===== src/rtl/imem_loader_pkg.sv =====
// Shared definitions for the instruction-memory loader: FSM encoding,
// parameter defaults, word geometry and the write-address helper.
package imem_loader_pkg;

    // Instruction word and byte geometry
    localparam int unsigned WORD_W         = 32;
    localparam int unsigned BYTE_W         = 8;
    localparam int unsigned BYTES_PER_WORD = WORD_W / BYTE_W;
    localparam int unsigned CNT_W          = 16;

    // Defaults for the loader parameters
    localparam logic [WORD_W-1:0] DEFAULT_BASE_ADDR = 32'h0000_0000;
    localparam int unsigned       DEFAULT_TIMEOUT   = 1024;

    // Loader FSM encoding
    typedef enum logic [2:0] {
        ST_IDLE  = 3'd0,
        ST_RECV  = 3'd1,
        ST_WRITE = 3'd2,
        ST_DONE  = 3'd3,
        ST_ERR   = 3'd4
    } state_e;

    // Byte address of instruction word idx; wraps modulo 2^32.
    function automatic logic [WORD_W-1:0] word_addr(
        input logic [WORD_W-1:0] base,
        input logic [CNT_W-1:0]  idx
    );
        return base + {{(WORD_W - CNT_W - 2){1'b0}}, idx, 2'b00};
    endfunction

endpackage


===== src/rtl/word_assembler.sv =====
// Packs a stream of bytes into 32-bit words, most significant byte first.
// The first accepted byte of a word ends up in [31:24], the fourth in [7:0].
module word_assembler
    import imem_loader_pkg::*;
(
    input  logic              clk,
    input  logic              rst,
    input  logic              clear,
    input  logic              accept,
    input  logic [BYTE_W-1:0] byte_in,
    output logic [WORD_W-1:0] word_next,
    output logic              word_done
);

    logic [1:0]        byte_idx_q, byte_idx_d;
    logic [WORD_W-1:0] shift_q, shift_d;

    // Word as it will look once the byte on byte_in is shifted in; on the
    // fourth byte this is the complete big-endian instruction word.
    assign word_next = {shift_q[WORD_W-BYTE_W-1:0], byte_in};
    assign word_done = accept && (byte_idx_q == 2'(BYTES_PER_WORD - 1));

    // Byte index advances per accepted byte and wraps to 0 after the fourth
    always_comb begin
        byte_idx_d = byte_idx_q;
        shift_d    = shift_q;
        if (clear) begin
            byte_idx_d = '0;
        end else if (accept) begin
            byte_idx_d = byte_idx_q + 2'd1;
            shift_d    = word_next;
        end
    end

    // Byte index is control state and is reset
    always_ff @(posedge clk) begin
        if (rst) begin
            byte_idx_q <= '0;
        end else begin
            byte_idx_q <= byte_idx_d;
        end
    end

    // Shift register holds only data; stale bytes are shifted out within a word
    always_ff @(posedge clk) begin
        shift_q <= shift_d;
    end

endmodule


===== src/rtl/imem_loader.sv =====
// Instruction-memory loader: receives a program as a byte stream, packs it
// into 32-bit words and writes them to consecutive word addresses while the
// processor core is held in reset. Releases the core once the load completes.
module imem_loader
    import imem_loader_pkg::*;
#(
    parameter logic [31:0] BASE_ADDR = DEFAULT_BASE_ADDR,
    parameter int unsigned TIMEOUT   = DEFAULT_TIMEOUT
) (
    input  logic              Clock,
    input  logic              Reset,
    input  logic              Start,
    input  logic [CNT_W-1:0]  Word_Count,
    input  logic [BYTE_W-1:0] Byte_In,
    input  logic              Byte_Valid,
    output logic              Byte_Ready,
    output logic              Imem_Wr_En,
    output logic [WORD_W-1:0] Imem_Wr_Addr,
    output logic [WORD_W-1:0] Imem_Wr_Data,
    output logic              Core_Reset,
    output logic              Busy,
    output logic              Done,
    output logic              Error
);

    localparam int unsigned     TO_W    = (TIMEOUT < 2) ? 1 : $clog2(TIMEOUT + 1);
    localparam logic [TO_W-1:0] TO_LAST = TO_W'(TIMEOUT - 1);

    state_e            state_q, state_d;
    logic [CNT_W-1:0]  count_q, count_d;
    logic [CNT_W-1:0]  word_idx_q, word_idx_d;
    logic [TO_W-1:0]   to_cnt_q, to_cnt_d;

    logic              byte_ready_q, byte_ready_d;
    logic              wr_en_q, wr_en_d;
    logic [WORD_W-1:0] wr_addr_q, wr_addr_d;
    logic [WORD_W-1:0] wr_data_q, wr_data_d;
    logic              core_reset_q, core_reset_d;
    logic              busy_q, busy_d;
    logic              done_q, done_d;
    logic              error_q, error_d;

    logic              byte_accept;
    logic              asm_clear;
    logic [WORD_W-1:0] asm_word;
    logic              asm_word_done;

    // Byte_Ready is a registered copy of "state is RECV", so this is exactly
    // a handshake in RECV.
    assign byte_accept = Byte_Valid && byte_ready_q;

    word_assembler u_word_assembler (
        .clk       (Clock),
        .rst       (Reset),
        .clear     (asm_clear),
        .accept    (byte_accept),
        .byte_in   (Byte_In),
        .word_next (asm_word),
        .word_done (asm_word_done)
    );

    // Next state, counters, write port and registered status outputs
    always_comb begin
        state_d    = state_q;
        count_d    = count_q;
        word_idx_d = word_idx_q;
        to_cnt_d   = to_cnt_q;
        wr_addr_d  = '0;
        wr_data_d  = '0;
        asm_clear  = 1'b0;

        case (state_q)
            ST_IDLE, ST_DONE, ST_ERR: begin
                if (Start) begin
                    count_d    = Word_Count;
                    word_idx_d = '0;
                    to_cnt_d   = '0;
                    asm_clear  = 1'b1;
                    state_d    = (Word_Count == '0) ? ST_DONE : ST_RECV;
                end
            end

            ST_RECV: begin
                if (byte_accept) begin
                    to_cnt_d = '0;
                    if (asm_word_done) begin
                        // Write port is loaded here so the strobe, address and
                        // data all appear together in the WRITE cycle.
                        state_d   = ST_WRITE;
                        wr_addr_d = word_addr(BASE_ADDR, word_idx_q);
                        wr_data_d = asm_word;
                    end
                end else if (to_cnt_q == TO_LAST) begin
                    // Source went quiet: abandon the load and any partial word
                    state_d   = ST_ERR;
                    to_cnt_d  = '0;
                    asm_clear = 1'b1;
                end else begin
                    to_cnt_d = to_cnt_q + 1'b1;
                end
            end

            ST_WRITE: begin
                word_idx_d = word_idx_q + 1'b1;
                state_d    = (word_idx_q + 1'b1 == count_q) ? ST_DONE : ST_RECV;
            end

            default: begin
                state_d = ST_IDLE;
            end
        endcase

        // Outputs are decoded from the next state so they register in step
        // with the state they describe.
        byte_ready_d = (state_d == ST_RECV);
        wr_en_d      = (state_d == ST_WRITE);
        busy_d       = (state_d == ST_RECV) || (state_d == ST_WRITE);
        done_d       = (state_d == ST_DONE);
        error_d      = (state_d == ST_ERR);
        core_reset_d = (state_d != ST_DONE);
    end

    // Loader FSM with registered outputs; Reset overrides every input
    always_ff @(posedge Clock) begin
        if (Reset) begin
            state_q      <= ST_IDLE;
            count_q      <= '0;
            word_idx_q   <= '0;
            to_cnt_q     <= '0;
            byte_ready_q <= 1'b0;
            wr_en_q      <= 1'b0;
            wr_addr_q    <= '0;
            wr_data_q    <= '0;
            core_reset_q <= 1'b1;
            busy_q       <= 1'b0;
            done_q       <= 1'b0;
            error_q      <= 1'b0;
        end else begin
            state_q      <= state_d;
            count_q      <= count_d;
            word_idx_q   <= word_idx_d;
            to_cnt_q     <= to_cnt_d;
            byte_ready_q <= byte_ready_d;
            wr_en_q      <= wr_en_d;
            wr_addr_q    <= wr_addr_d;
            wr_data_q    <= wr_data_d;
            core_reset_q <= core_reset_d;
            busy_q       <= busy_d;
            done_q       <= done_d;
            error_q      <= error_d;
        end
    end

    assign Byte_Ready   = byte_ready_q;
    assign Imem_Wr_En   = wr_en_q;
    assign Imem_Wr_Addr = wr_addr_q;
    assign Imem_Wr_Data = wr_data_q;
    assign Core_Reset   = core_reset_q;
    assign Busy         = busy_q;
    assign Done         = done_q;
    assign Error        = error_q;

endmodule


===== config.mk =====
export PLATFORM = ihp-sg13g2
export DESIGN_NAME = imem_loader
export DESIGN_NICKNAME = d
export VERILOG_FILES = /design/src/rtl/imem_loader_pkg.sv /design/src/rtl/word_assembler.sv /design/src/rtl/imem_loader.sv
export SDC_FILE = /design/constraint.sdc
export NUM_CORES = 1
export LEC_CHECK = 0
export BUFFER_PORTS_ARGS = -buffer_cell sg13g2_buf_2
export CORE_MARGIN = 20
export CORE_UTILIZATION = 45
export DETAILED_ROUTE_END_ITERATION = 12
export PLACE_DENSITY = 0.73
export SYNTH_ARGS = -nofsm -noshare
export SYNTH_HDL_FRONTEND = slang
export SYNTH_SLANG_ARGS = --single-unit

===== constraint.sdc =====
create_clock -name Clock -period 1.6 [get_ports Clock]
set_clock_uncertainty 0.05 [all_clocks]
set_input_delay 0 -clock Clock [delete_from_list [all_inputs] [get_ports Clock]]
set_output_delay 0 -clock Clock [all_outputs]
set_load 0.01 [all_outputs]

===== ihp-sg13g2_excerpts/config.mk =====
# From ihp-sg13g2/config.mk (excerpt)
# A value set with ?= is a default, which the design's own settings replace.
export DONT_USE_CELLS += \
sg13g2_lgcp_1 \
sg13g2_sighold \
sg13g2_slgcp_1 \
sg13g2_dfrbp_2
export IO_PLACER_V ?= Metal2
export IO_PLACER_H ?= Metal3
export CORE_MARGIN ?= 17.5
export PLACE_DENSITY ?= 0.65
export MIN_ROUTING_LAYER    ?= Metal2
export MAX_ROUTING_LAYER    ?= Metal5

===== ihp-sg13g2_excerpts/tech.lef =====
# From ihp-sg13g2/lef/sg13g2_tech.lef (excerpt)
LAYER Metal2
  TYPE ROUTING ;
  DIRECTION VERTICAL ;
  PITCH 0.48 ;
  WIDTH 0.20 ;
END Metal2
LAYER Metal3
  TYPE ROUTING ;
  DIRECTION HORIZONTAL ;
  PITCH 0.42 ;
  WIDTH 0.20 ;
END Metal3
LAYER Metal4
  TYPE ROUTING ;
  DIRECTION VERTICAL ;
  PITCH 0.48 ;
  WIDTH 0.20 ;
END Metal4
LAYER Metal5
  TYPE ROUTING ;
  DIRECTION HORIZONTAL ;
  PITCH 0.42 ;
  WIDTH 0.20 ;
END Metal5
# From ihp-sg13g2/lef/sg13g2_stdcell.lef (excerpt)
SITE CoreSite
  CLASS CORE ;
  SIZE 0.48 BY 3.78 ;
END CoreSite

===== ihp-sg13g2_excerpts/setRC.tcl =====
# From ihp-sg13g2/setRC.tcl (excerpt)
# Resistance in kohm and capacitance in pF, per um of wire. Final timing uses extracted values instead.
set_layer_rc -layer Metal2 -resistance 2.53519E-03 -capacitance 1.69121E-04
set_layer_rc -layer Metal3 -resistance 1.54329E-03 -capacitance 1.82832E-04
set_layer_rc -layer Metal4 -resistance 6.31424E-04 -capacitance 1.66454E-04
set_layer_rc -layer Metal5 -resistance 6.84051E-04 -capacitance 8.57431E-05
set_wire_rc -signal -resistance 2.07259E-03 -capacitance 1.73072E-04
set_wire_rc -clock -resistance 2.48603E-03 -capacitance 1.44812E-04

===== ihp-sg13g2_excerpts/cells.lib =====
/* An excerpt, not the whole library; the values are those that the flow read. It holds, for a
   selection of cell families, the type with the most total area after synthesis (run 1). Some cells
   of the worst setup path after layout (run 1) are included. Some of that path's arcs have their
   delay table, with only the index points near the path's slews and loads. Of an arc's conditions,
   only those that set its delay on the path are kept. Further tables are examples, with their first
   few index points only. Everything else is left out. */
/* ihp-sg13g2/lib/sg13g2_stdcell_typ_1p20V_25C.lib */
library (sg13g2_stdcell_typ_1p20V_25C) {
  delay_model : table_lookup;
  capacitive_load_unit (1,pf);
  leakage_power_unit : "1pW";
  time_unit : "1ns";
  voltage_unit : "1V";
  nom_temperature : 25;
  nom_voltage : 1.2;
  operating_conditions (sg13g2_stdcell_typ_1p20V_25C) {
    process : 1;
    temperature : 25;
    voltage : 1.2;
  }
  power_lut_template (POWER_7x7ds1) {
    variable_1 : input_transition_time;
    variable_2 : total_output_net_capacitance;
  }
  lu_table_template (TIMING_DELAY_7x7ds1) {
    variable_1 : input_net_transition;
    variable_2 : total_output_net_capacitance;
  }
  power_lut_template (passive_POWER_7x1ds1) {
    variable_1 : input_transition_time;
  }
  cell (sg13g2_a21o_1) {
    area : 12.7008;
    pin (X) {
      direction : "output";
      function : "((A1*A2)+B1)";
      timing () {
        related_pin : "A1";
        timing_sense : positive_unate;
        timing_type : combinational;
        when : "!B1";
        cell_rise (TIMING_DELAY_7x7ds1) {
          index_1 ("0.0186, 0.0966, 0.174");
          index_2 ("0.001, 0.0234");
          values ( \
            "0.0807687, 0.15146", \
            "0.116643, 0.187459", \
            "0.142067, 0.214006" \
          );
        }
      }
    }
    pin (A1) {
      direction : "input";
      capacitance : 0.00271758;
    }
    pin (A2) {
      direction : "input";
      capacitance : 0.00280734;
    }
    pin (B1) {
      direction : "input";
      capacitance : 0.00263163;
    }
  }
  cell (sg13g2_a21oi_1) {
    area : 9.072;
    cell_leakage_power : 114.477;
    pin (Y) {
      direction : "output";
      function : "!((A1*A2)+B1)";
      internal_power () {
        related_pin : "B1";
        rise_power (POWER_7x7ds1) {
          index_1 ("0.0186, 0.0966, 0.174");
          index_2 ("0.001, 0.0234");
          values ( \
            "0.00220478, 0.00264468", \
            "0.00214634, 0.00240001", \
            "0.00229774, 0.00232475" \
          );
        }
      }
    }
    pin (A1) {
      direction : "input";
      capacitance : 0.00301392;
    }
    pin (A2) {
      direction : "input";
      capacitance : 0.00304949;
    }
    pin (B1) {
      direction : "input";
      capacitance : 0.00287829;
    }
  }
  cell (sg13g2_a221oi_1) {
    area : 14.5152;
    pin (Y) {
      direction : "output";
      function : "!((A1*A2)+(B1*B2)+C1)";
      timing () {
        related_pin : "A1";
        timing_sense : negative_unate;
        timing_type : combinational;
        when : "(A2 * B1 * !B2 * !C1)";
        cell_rise (TIMING_DELAY_7x7ds1) {
          index_1 ("0.0186, 0.0966");
          index_2 ("0.001, 0.0234");
          values ( \
            "0.10679, 0.30735", \
            "0.135137, 0.3378" \
          );
        }
      }
    }
    pin (A1) {
      direction : "input";
      capacitance : 0.00296655;
    }
    pin (A2) {
      direction : "input";
      capacitance : 0.00300247;
    }
    pin (B1) {
      direction : "input";
      capacitance : 0.00292453;
    }
    pin (B2) {
      direction : "input";
      capacitance : 0.00302059;
    }
    pin (C1) {
      direction : "input";
      capacitance : 0.0028559;
    }
  }
  cell (sg13g2_and3_2) {
    area : 12.7008;
    pin (X) {
      direction : "output";
      function : "(A*B*C)";
      timing () {
        related_pin : "A";
        timing_sense : positive_unate;
        timing_type : combinational;
        cell_rise (TIMING_DELAY_7x7ds1) {
          index_1 ("0.0966, 0.174");
          index_2 ("0.001, 0.0468, 0.078");
          values ( \
            "0.146686, 0.235933, 0.281374", \
            "0.174149, 0.264959, 0.310535" \
          );
        }
      }
      timing () {
        related_pin : "C";
        timing_sense : positive_unate;
        timing_type : combinational;
        cell_rise (TIMING_DELAY_7x7ds1) {
          index_1 ("0.0186, 0.0966, 0.174");
          index_2 ("0.001, 0.0468");
          values ( \
            "0.125011, 0.213921", \
            "0.155033, 0.24422", \
            "0.177916, 0.268346" \
          );
        }
      }
    }
    pin (A) {
      direction : "input";
      capacitance : 0.00255446;
    }
    pin (B) {
      direction : "input";
      capacitance : 0.00252396;
    }
    pin (C) {
      direction : "input";
      capacitance : 0.00252784;
    }
  }
  cell (sg13g2_and4_1) {
    area : 14.5152;
    pin (X) {
      direction : "output";
      function : "(A*B*C*D)";
      timing () {
        related_pin : "C";
        timing_sense : positive_unate;
        timing_type : combinational;
        cell_rise (TIMING_DELAY_7x7ds1) {
          index_1 ("0.0186, 0.0966, 0.174");
          index_2 ("0.001, 0.0234");
          values ( \
            "0.135677, 0.218892", \
            "0.163985, 0.247489", \
            "0.185561, 0.270213" \
          );
        }
      }
    }
    pin (A) {
      direction : "input";
      capacitance : 0.00236977;
    }
    pin (B) {
      direction : "input";
      capacitance : 0.00249579;
    }
    pin (C) {
      direction : "input";
      capacitance : 0.00249119;
    }
    pin (D) {
      direction : "input";
      capacitance : 0.00249915;
    }
  }
  cell (sg13g2_dfrbpq_1) {
    area : 48.9888;
    cell_leakage_power : 510.516;
    pin (Q) {
      direction : "output";
      function : "IQ";
      timing () {
        related_pin : "CLK";
        timing_sense : non_unate;
        timing_type : rising_edge;
        cell_rise (TIMING_DELAY_7x7ds1) {
          index_1 ("0.0186, 0.0966");
          index_2 ("0.001, 0.0234, 0.039, 0.0648");
          values ( \
            "0.156312, 0.221556, 0.264872, 0.336742", \
            "0.193883, 0.259702, 0.303134, 0.374646" \
          );
        }
      }
    }
    pin (CLK) {
      direction : "input";
      capacitance : 0.00276968;
      internal_power () {
        rise_power (passive_POWER_7x1ds1) {
          index_1 ("0.0186, 0.0966");
          values ( \
            "0.0110468, 0.0106605" \
          );
        }
      }
    }
    pin (D) {
      direction : "input";
      capacitance : 0.00141962;
    }
    pin (RESET_B) {
      direction : "input";
      capacitance : 0.00508666;
    }
    ff (IQ,IQN) {
      clear : "RESET_B'";
      clocked_on : "CLK";
      next_state : "D";
    }
  }
  cell (sg13g2_mux2_1) {
    area : 18.144;
    cell_leakage_power : 246.339;
    pin (X) {
      direction : "output";
      function : "(!S*A0)+(S*A1)";
      timing () {
        related_pin : "S";
        timing_sense : negative_unate;
        timing_type : combinational;
        when : "(A0 * !A1)";
        cell_fall (TIMING_DELAY_7x7ds1) {
          index_1 ("0.0186, 0.0966");
          index_2 ("0.001, 0.0234");
          values ( \
            "0.138607, 0.204684", \
            "0.171992, 0.237997" \
          );
        }
      }
    }
    pin (A0) {
      direction : "input";
      capacitance : 0.00278055;
    }
    pin (A1) {
      direction : "input";
      capacitance : 0.00288461;
    }
    pin (S) {
      direction : "input";
      capacitance : 0.00505031;
    }
  }
}

# Use of the excerpt's cells after synthesis (run 1)
# synth_cells_by_type
cell	count	total_area_um2
dfrbpq_1	125	6123.6
a21oi_1	64	580.6
mux2_1	30	544.3
and4_1	4	58.1
a21o_1	3	38.1
a221oi_1	2	29.0
other types (30)	351	3334.8
total	579	10708.6

# Slew, load and delay along the final worst setup path (run 1)
# With extracted wires. A load is pins plus wire; the timer also models wire resistance, so a delay can differ from the table's value at that load.
# layout_path_start
path_kind	register -> register
launch_clock_arrival_ns	0.3573
# layout_arcs
cell	arc	edge_in_out	wire_delay_in_ns	in_slew_ns	output_load_pF	cell_delay_ns
dfrbpq_1	CLK->Q	rise->rise	0.0000	0.0227	0.0277	0.2353
and4_1	C->X	rise->rise	0.0002	0.1181	0.0168	0.2289
and3_2	C->X	rise->rise	0.0002	0.0911	0.0259	0.2012
mux2_1	S->X	rise->fall	0.0005	0.0773	0.0094	0.1883
a221oi_1	A1->Y	fall->rise	0.0002	0.0524	0.0062	0.1655
and3_2	A->X	rise->rise	0.0001	0.1437	0.0208	0.2021
a21o_1	A1->X	rise->rise	0.0004	0.0682	0.0042	0.1136
# layout_path_end
arrival_ns	1.6938
required_ns	1.7930
setup_slack_ns	0.0992

==> flow_metrics.env, run 1 <==
export IMPL_status="finished, violations left"
export IMPL_failed_checks="fanout limit"
export IMPL_cts_buffers=49
export IMPL_maxSlewHeadroom_pct=87.7
export IMPL_syn_area_sq_mm=0.0107
export IMPL_diodes=0
export IMPL_final_setup_viol_count=0
export IMPL_grt_pass1_wl_mm=31.1
export IMPL_worst_pin_slew_ns=0.308
export IMPL_grt_util_metal4_pct=0.0119
export IMPL_tap_cells=0
export IMPL_dp_slack_ns=0.0304
export IMPL_ys_top_cells_by_area="dfrbpq_1, a21oi_1, mux2_1"
export IMPL_synthCells=579
export IMPL_clkTransAtPathRegs_ns=0.03
export IMPL_r2r_start="word_idx_q[2]"
export IMPL_crit_fanout=7
export IMPL_drv_slew=0
export IMPL_via_per_inst=5.39
export IMPL_insertion_delay_ns=0.37
export IMPL_syn2layout_area_growth_pct=33.4
export IMPL_place_congestion=0.529
export IMPL_worst_path_largest_cell_delay_ns=0.24
export IMPL_synth_top_area_share_pct=57.2
export IMPL_numClockSinks=125
export IMPL_fin_crit_sh_pct=93.8
export IMPL_drtPass1Iterations=5
export IMPL_startpoint_type="flop"
export IMPL_synth_area_per_cell_sq_um=18.5
export IMPL_cts_max_level=5
export IMPL_synth_seq_cells=125
export IMPL_final_nets=898
export IMPL_fin_util_pct=61.3
export IMPL_overflow=0
export IMPL_die_y_um=194
export IMPL_hp_start="Byte_In[1]"
export IMPL_num_rows=40
export IMPL_yosysUniqueCellTypes=36
export IMPL_io_buffers=81
export IMPL_grtUsagemetal3_pct=11.5
export IMPL_fmax_mhz=666
export IMPL_start_util_pct=46.0
export IMPL_crit_chain="and4_1 -> and3_2 -> mux2_1 -> a221oi_1 -> and3_2 -> a21o_1"
export IMPL_grt_usage_pct=7.14
export IMPL_first_iter_violations=255
export IMPL_finalSetupTns_ns=0
export IMPL_grt_pass1_vias=4844
export IMPL_hold_path_class="input pin to flop"
export IMPL_cp_common_cell="and3_2"
export IMPL_maxCapViolCount=0
export IMPL_required_ns=1.79
export IMPL_hold_viol=0
export IMPL_busiest_layer="Metal2"
export IMPL_antenna_found_initial=0
export IMPL_num_fill_cells=1136
export IMPL_ff2ff_setup_slack_ns=0.1
export IMPL_cts_tree="built"
export IMPL_crit_type="flop to flop"
export IMPL_power_density_mw_per_mm2=658
export IMPL_grt_max_degree=17
export IMPL_finalNonFillerCells=871
export IMPL_io_pins=98
export IMPL_wl_per_cell_um=22.7
export IMPL_core_area_sq_mm=0.0233
export IMPL_dp_cells=787
export IMPL_drv_fanout=1
export IMPL_die_w_um=194
export IMPL_ir_drop_v=0.0199
export IMPL_die_area_sq_mm=0.0377
export IMPL_slowest_stage="dfrbpq_1"
export IMPL_ys_warn_count=1
export IMPL_grt_use_metal2_pct=17.7
export IMPL_dpl_hpwl_mm=15.0
export IMPL_wl_mm=19.8
export IMPL_setup_ws_ns=0.0992
export IMPL_startpoint="word_idx_q[2]"
export IMPL_drc=0
export IMPL_drive_gt1_share_pct=16.8
export IMPL_crit_arrival_ns=1.69
export IMPL_rsz0062_at_grt="false"
export IMPL_cts_path_max_buffers=3
export IMPL_leakage_nw=670
export IMPL_layout_min_cycle_time_ns=1.50
export IMPL_drtAntennaViolNets=0
export IMPL_critPathCaptureType="flop"
export IMPL_synth_top_cell_by_area="dfrbpq_1"
export IMPL_num_vias=4694
export IMPL_clockRootBuffer="buf_8"
export IMPL_ys_seq_area_share_pct=57.2
==> per-layer routing <==
metal	up-vias	wire, um
Metal5	-	0
Metal4	0	745
Metal3	129	8930
Metal2	2065	10100
Metal1	2500	-
==> synth_stat cells <==
master and number:
a21o_1 3, a21oi_1 64, a221oi_1 2, a22oi_1 1, and2_1 56, and3_1 8
and4_1 4, buf_1 44, buf_16 1, buf_2 12, buf_4 2, buf_8 4
dfrbpq_1 125, inv_1 12, mux2_1 30, nand2_1 42, nand2b_1 7, nand3_1 9
nand3b_1 18, nand4_1 10, nor2_1 28, nor2_2 3, nor2b_1 8, nor3_1 11
nor3_2 1, nor4_1 6, nor4_2 2, o21ai_1 35, or2_1 3, or3_1 3
or3_2 2, or4_1 2, tiehi 1, tielo 1, xnor2_1 11, xor2_1 8
==> registers in the layout, summed over array words and instances (netlist names) <==
name	flops
Imem_Wr_En	1
u_word_assembler.shift_q	24
state_q	3
Busy	1
count_q	16
word_idx_q	16
to_cnt_q	11
Imem_Wr_Addr	16
u_word_assembler.byte_idx_q	2
Byte_Ready	1
Core_Reset	1
Done	1
Imem_Wr_Data	32
==> through the flow <==
stage               instance area, sq um  power [mW]  hold WS (ns)
floorplan                          11700        5.09        0.0365
CTS                                14300        9.43         0.101
finish                             14300        9.40         0.123
global placement                   12200        5.20         0.114
global route                       14300        9.68         0.111
detailed placement                 12200        5.23         0.115
==> power breakdown <==
| part | internal, mW | total [mW] | switching [mW] |
|---|---|---|---|
| clock network | 2.96 | 4.14 | 1.17 |
| registers | 4.63 | 4.77 | 0.139 |
| logic | 0.262 | 0.485 | 0.223 |
| total | 7.86 | 9.40 | 1.54 |
==> worst paths after layout <==
path              cells after the start          endpoint
setup / recovery                      6        state_q[1]
hold / removal                        3   Imem_Wr_Data[1]
setup reg to reg                      6        state_q[1]
hold reg to reg                       1  Imem_Wr_Data[30]
==> logic make-up after synthesis <==
logic type	Yosys count	synth area share, %
AOI/OAI and AO/OA	105	9.12
xor gates and xnor gates	19	2.58
buffers and inverters	75	6.18
DFF	125	57.2
muxes	30	5.08
other	2	0.136
and+or+nand+nor	223	19.7
==> cell type report <==
class	count	area, sq um	share of cell area [%]
Clock buffer	49	1500	10.5
Clock inverter	3	16.3	0.114
Inverter	12	65.3	0.457
Multi-Input combinational cell	377	3920	27.5
Sequential cell	125	6120	42.9
Tie cell	141	1020	7.16
Timing Repair Buffer	164	1630	11.4
==> worst max-delay path: cells and delay by family, from the launching register on <==
kind / cells / cell delay (ns)
and+or+nand+nor: 3 / 0.63
DFF: 1 / 0.24
muxes: 1 / 0.19
AOI/OAI and AO/OA: 2 / 0.28
==> what timing repair did <==
action / in CTS / in global routing
hold endpoints to repair: 48 / 0
setup buffers: 0 / 1
setup endpoints to repair: 0 / 45
resized for setup: 0 / 6
hold buffers: 31 / 0
==> placed cells by master, fill, tap and decap left out, types with 7 or more instances in the layout <==
master         Yosys  final
o21ai_1           35     35
buf_2             12     84
and2_1            56     56
a21oi_1           64     63
dlygate4sd3_1      0     31
mux2_1            30     30
xnor2_1           11     11
nand2_1           42     42
buf_16             1     16
nand4_1           10     10
nand2b_1           7      7
buf_1             44     48
tiehi              1    125
nor2_1            28     28
nor2b_1            8      8
nand3_1            9      9
tielo              1     16
xor2_1             8      8
buf_8              4     33
nor3_1            11     11
nand3b_1          18     18
dfrbpq_1         125    125
inv_1             12     15
(Power assumes the default switching activity.)
==> inputs of run 2 (changes only) <==
--- a/config.mk
+++ b/config.mk
@@ -9,7 +9,7 @@
 export CORE_MARGIN = 20
 export CORE_UTILIZATION = 45
 export DETAILED_ROUTE_END_ITERATION = 12
-export PLACE_DENSITY = 0.73
+export PLACE_DENSITY = 0.66
 export SYNTH_ARGS = -nofsm -noshare
 export SYNTH_HDL_FRONTEND = slang
 export SYNTH_SLANG_ARGS = --single-unit
==> run 2 against run 1 <==
  * The flow still finishes with violations (fanout limit)
  * Largest power group unchanged
  * Design area decreased by 0.36%
  * Setup slack improved by 0.0014 ns
  * Maximum frequency about the same
  * Routed wire length increased by 2.6%
  * Highest routed layer unchanged
  * Sequential share of layout area increased by 0.15 points
==> flow_metrics.env, run 2 (same netlist as run 1, synthesis figures left out) <==
export IMPL_p_int_mw=7.85
export IMPL_layout_min_cycle_time_ns=1.50
export IMPL_worst_path_buf_inv=0
export IMPL_final_nets=893
export IMPL_maxCapViolCount=0
export IMPL_hold_path_class="input pin to flop"
export IMPL_switching_share_pct=16.2
export IMPL_drc=0
export IMPL_drive_gt1_share_pct=16.7
export IMPL_failed_checks="fanout limit"
export IMPL_antenna_found_initial=0
export IMPL_clockRootBuffer="buf_8"
export IMPL_rsz0062_at_grt="false"
export IMPL_hp_start="Byte_In[1]"
export IMPL_core_area_sq_mm=0.0233
export IMPL_grt_pass1_vias=4831
export IMPL_first_iter_violations=257
export IMPL_insertion_delay_ns=0.37
export IMPL_start_util_pct=46.0
export IMPL_diodes=0
export IMPL_startpoint_type="flop"
export IMPL_worst_pin_slew_ns=0.305
export IMPL_drv_slew=0
export IMPL_worst_path_largest_cell_delay_ns=0.25
export IMPL_leakage_nw=667
export IMPL_combPwrFrac_pct=5.1
export IMPL_cts_path_max_buffers=3
export IMPL_largest_reg_flops=32
export IMPL_num_rows=40
export IMPL_metal2_length_mm=11.5
export IMPL_place_congestion=0.518
export IMPL_required_ns=1.79
export IMPL_die_w_um=194
export IMPL_die_y_um=194
export IMPL_io_buffers=81
export IMPL_wl_metal4_um=287
export IMPL_dpl_hpwl_mm=14.8
export IMPL_grt_max_degree=17
export IMPL_io_pins=98
export IMPL_hold_viol=0
export IMPL_p_switching_mw=1.51
export IMPL_r2r_end="Done"
export IMPL_grt_usage_pct=7.37
export IMPL_seqPwrFrac_pct=50.9
export IMPL_clkTransAtPathRegs_ns=0.02
export IMPL_wl_mm=20.3
export IMPL_overflow=0
export IMPL_fin_crit_sh_pct=93.7
export IMPL_cts_buffers=49
export IMPL_die_area_sq_mm=0.0377
export IMPL_crit_fanout=8
export IMPL_maxSlewHeadroom_pct=87.8
export IMPL_whs_path_depth=3
export IMPL_critPathCaptureType="flop"
export IMPL_crit_family="simple AND/OR/NAND/NOR gates"
export IMPL_num_fill_cells=1166
export IMPL_startpoint="word_idx_q[1]"
export IMPL_status="finished, violations left"
export IMPL_ir_drop_v=0.00569
export IMPL_reg2reg_depth=6
export IMPL_fmax_mhz=667
export IMPL_finalSetupTns_ns=0
export IMPL_final_setup_viol_count=0
export IMPL_power_density_mw_per_mm2=658
export IMPL_clkPwrFrac_pct=44.0
export IMPL_num_vias=4628
export IMPL_dr_wl_metal3_mm=8.46
export IMPL_mostFrequentLayoutCells="dfrbpq_1, tiehi, buf_2"
export IMPL_cts_max_level=5
export IMPL_final_cell_area_sq_mm=0.0142
export IMPL_tap_cells=0
export IMPL_whs_endpoint="Imem_Wr_Data[1]"
export IMPL_ff2ff_setup_slack_ns=0.10
export IMPL_drtAntennaViolNets=0
export IMPL_drtPass1Iterations=4
export IMPL_top_layer_used="Metal4"
export IMPL_crit_arrival_ns=1.69
export IMPL_via_per_inst=5.34
export IMPL_numClockSinks=125
export IMPL_dpl_instance_area_sq_mm=0.0122
export IMPL_r2r_start="word_idx_q[1]"
export IMPL_crit_type="flop to flop"
export IMPL_grt_pass1_wl_mm=31.6
export IMPL_crit_chain="and4_1 -> and3_1 -> mux2_1 -> a221oi_1 -> and3_2 -> a21o_1"
export IMPL_wl_per_cell_um=23.4
export IMPL_drv_fanout=1
export IMPL_syn2layout_area_growth_pct=33.0
export IMPL_cts_tree="built"
export IMPL_slowest_stage="dfrbpq_1"
run 2: tightest hold or removal path, cell delays in order:
cell and delay (ns):
dlygate4sd3_1 0.36, buf_2 0.08, and2_1 0.06
run 2: how the worst max path moves through the flow:
| stage | endpoint | slack (ns) | cells past startpoint |
|---|---|---|---|
| 2_1_floorplan | Done | 0.17 | 9 |
| 3_3_place_gp | Imem_Wr_Addr[11] | 0.03 | 6 |
| 3_5_place_dp | Imem_Wr_Addr[11] | 0.06 | 6 |
| 4_1_cts | Imem_Wr_Addr[9] | 0.06 | 6 |
| 5_1_grt | state_q[1] | 0.004 | 7 |
| 6_report | Done | 0.10 | 6 |
run 2: timing repair:
item                                   4_1_cts  5_1_grt
endpoints found under the hold margin       55        0
setup endpoints to repair                    0       36
gates resized for setup                      0        4
setup buffers                                0        3
hold buffers                                27        0
run 2: cell type report:
type	instances	area [sq um]	area share, %
Clock buffer	49	1500	10.6
Clock inverter	3	16.3	0.115
Inverter	12	65.3	0.459
Multi-Input combinational cell	377	3930	27.6
Sequential cell	125	6120	43.0
Tie cell	141	1020	7.19
Timing Repair Buffer	159	1580	11.1
run 2: power groups by stage:
| stage | registers, mW | clock network [mW] | logic [mW] |
|---|---|---|---|
| 2_1_floorplan | 4.75 | 0 | 0.337 |
| 3_3_place_gp | 4.79 | 0 | 0.410 |
| 3_5_place_dp | 4.81 | 0 | 0.419 |
| 4_1_cts | 4.78 | 4.18 | 0.464 |
| 5_1_grt | 4.81 | 4.33 | 0.533 |
| 6_report | 4.77 | 4.12 | 0.474 |
run 2: layer usage:
layer   global-route usage [%]  vias to the layer above
Metal1                       -                     2480
Metal2                    19.1                     2076
Metal3                    11.2                       72
Metal4                       0                        0
Metal5                       0                        -
run 2: metrics by stage:
| step | utilization, % | hold WS (ns) | total power, mW | std cells | worst slack [ns] |
|---|---|---|---|---|---|
| after floorplan | - | 0.0365 | 5.09 | 718 | 0.168 |
| after detailed placement | 52.5 | 0.113 | 5.23 | 784 | 0.0580 |
| after global routing | 61.1 | 0.0899 | 9.67 | 866 | 0.00423 |
| after global placement | 52.5 | 0.112 | 5.20 | 784 | 0.0312 |
| final | 61.1 | 0.121 | 9.37 | 866 | 0.101 |
| after CTS | 60.9 | 0.0905 | 9.42 | 863 | 0.0605 |
==> inputs of run 3 (changes only) <==
--- a/config.mk
+++ b/config.mk
@@ -7,9 +7,10 @@
 export LEC_CHECK = 0
 export BUFFER_PORTS_ARGS = -buffer_cell sg13g2_buf_2
 export CORE_MARGIN = 20
-export CORE_UTILIZATION = 45
+export CORE_UTILIZATION = 40
+export CTS_CLUSTER_SIZE = 4
 export DETAILED_ROUTE_END_ITERATION = 12
-export PLACE_DENSITY = 0.66
+export PLACE_DENSITY = 0.6
 export SYNTH_ARGS = -nofsm -noshare
 export SYNTH_HDL_FRONTEND = slang
 export SYNTH_SLANG_ARGS = --single-unit
==> run 3 against run 2 <==
  * Critical path type unchanged
  * Count of clock-buffer cells in the layout unchanged
  * Critical endpoint unchanged
  * Non-clock buffer count increased by 6
  * Die area is 9.9% higher
  * Sequential share of layout area shrank 0.18 points
  * Routed wire length rose by 2.1%
  * Total power is essentially flat
  * Critical path depth grew 1
  * Register-to-register slack about the same
  * Combinational power hardly changed
  * Design area is 0.42% higher
  * The run still ends with fanout limit unresolved
  * Clock power is essentially flat
  * Via count rose by 3.0%
==> flow_metrics.env, run 3 (same netlist as run 1, synthesis figures left out) <==
export IMPL_status="finished, violations left"
export IMPL_failed_checks="fanout limit"
export IMPL_die_area_sq_mm=0.0415
export IMPL_maxCapViolCount=0
export IMPL_switching_share_pct=16.1
export IMPL_grt_usage_pct=6.71
export IMPL_place_congestion=0.511
export IMPL_finalPower_mw=9.36
export IMPL_clkTransAtPathRegs_ns=0.02
export IMPL_num_rows=42
export IMPL_clockRootBuffer="buf_8"
export IMPL_insertion_delay_ns=0.37
export IMPL_fin_util_pct=55.2
export IMPL_grt_max_degree=17
export IMPL_crit_fanout=7
export IMPL_diodes=0
export IMPL_p_int_mw=7.85
export IMPL_maxSlewHeadroom_pct=85.4
export IMPL_cts_tree="built"
export IMPL_via_per_inst=5.46
export IMPL_crit_family="simple AND/OR/NAND/NOR gates"
export IMPL_power_density_mw_per_mm2=655
export IMPL_layout_min_cycle_time_ns=1.50
export IMPL_io_pins=98
export IMPL_crit_arrival_ns=1.70
export IMPL_dpl_hpwl_mm=15.5
export IMPL_wl_mm=20.7
export IMPL_finalSetupTns_ns=0
export IMPL_drtPass1Iterations=4
export IMPL_grt_pass1_wl_mm=32.0
export IMPL_drive_gt1_share_pct=17.7
export IMPL_p_switching_mw=1.50
export IMPL_drv_fanout=1
export IMPL_overflow=0
export IMPL_dpl_instance_area_sq_mm=0.0122
export IMPL_antenna_found_initial=0
export IMPL_hold_path_class="input pin to flop"
export IMPL_num_vias=4765
export IMPL_grt_pass1_vias=4783
export IMPL_slowest_stage="dfrbpq_1"
export IMPL_crit_chain="nand4_1 -> buf_2 -> nor4_2 -> o21ai_1 -> a221oi_1 -> and3_2 -> a21o_1"
export IMPL_tap_cells=0
export IMPL_worst_path_largest_cell_delay_ns=0.25
export IMPL_cts_path_max_buffers=3
export IMPL_largest_reg_flops=32
export IMPL_leakage_nw=817
export IMPL_critPathCaptureType="flop"
export IMPL_final_nets=899
export IMPL_die_y_um=204
export IMPL_startpoint_type="flop"
export IMPL_final_cell_area_sq_mm=0.0143
export IMPL_core_area_sq_mm=0.0259
export IMPL_dr_wl_metal3_mm=8.36
export IMPL_mostFrequentLayoutCells="dfrbpq_1, tiehi, buf_2"
export IMPL_drtAntennaViolNets=0
export IMPL_die_w_um=204
export IMPL_final_setup_viol_count=0
export IMPL_drc=0
export IMPL_cts_max_level=5
export IMPL_metal2_length_mm=11.4
export IMPL_numClockSinks=125
export IMPL_seqPwrFrac_pct=50.9
export IMPL_dp_slack_ns=0.0619
export IMPL_wl_per_cell_um=23.7
export IMPL_top_layer_used="Metal5"
export IMPL_worst_pin_slew_ns=0.367
export IMPL_start_util_pct=41.3
export IMPL_io_buffers=81
export IMPL_drv_slew=0
export IMPL_clkPwrFrac_pct=44.0
export IMPL_hold_viol=0
export IMPL_syn2layout_area_growth_pct=33.5
export IMPL_crit_type="flop to flop"
export IMPL_setup_ws_ns=0.0976
export IMPL_rsz0062_at_grt="false"
export IMPL_worst_path_buf_inv=1
export IMPL_required_ns=1.80
export IMPL_cts_buffers=49
export IMPL_wl_metal4_um=899
export IMPL_first_iter_violations=319
export IMPL_fin_crit_sh_pct=93.9
export IMPL_ir_drop_v=0.0116
export IMPL_fmax_mhz=666
export IMPL_combPwrFrac_pct=5.1
run 3: cell types whose count changed in the layout (fill, tap and decap cells not counted), sizes merged:
cell,change
buf,+5
dlygate4sd3,+1
run 3: power by group through the flow:
stage | clock network, mW | logic, mW | registers [mW]
after global routing | 4.34 | 0.525 | 4.81
final | 4.12 | 0.477 | 4.77
after global placement | 0 | 0.412 | 4.79
after CTS | 4.18 | 0.469 | 4.77
after detailed placement | 0 | 0.422 | 4.80
after floorplan | 0 | 0.337 | 4.75
run 3: layout make-up:
cell class | instances | area [sq um]
Clock buffer | 49 | 1500
Clock inverter | 3 | 16.3
Fill cell | 1431 | 11600
Inverter | 12 | 65.3
Multi-Input combinational cell | 377 | 3930
Sequential cell | 125 | 6120
Tie cell | 141 | 1020
Timing Repair Buffer | 165 | 1640
run 3: worst paths after layout:
| kind | end | slack (ns) | start | cells after the start |
|---|---|---|---|---|
| max reg2reg | Done | 0.1 | word_idx_q[5] | 7 |
| max | Done | 0.1 | word_idx_q[5] | 7 |
| min reg2reg | Imem_Wr_Data[28] | 0.22 | u_word_assembler.shift_q[20] | 1 |
| min | Imem_Wr_Data[7] | 0.12 | Byte_In[7] | 3 |
run 3: worst min-delay path, cell delays in order:
cell and delay [ns]:
dlygate4sd3_1 0.36, buf_2 0.08, and2_1 0.06
run 3: per-layer routing:
layer | up-vias | GRT usage (%)
Metal5 | - | 0
Metal4 | 5 | 0.233
Metal3 | 179 | 9.87
Metal2 | 2085 | 17.7
Metal1 | 2496 | -
run 3: metrics by stage:
stage / instances / hold WS, ns
detailed placement: 787 / 0.112
finish: 872 / 0.116
CTS: 867 / 0.0869
global placement: 787 / 0.110
global route: 872 / 0.0967
floorplan: 718 / 0.0365
run 3: what timing repair did:
item                                   4_1_cts  5_1_grt
resized for setup                            0        6
hold buffers                                28        0
endpoints found under the hold margin       59        0
setup buffers                                0        5
setup endpoints to repair                    0       17
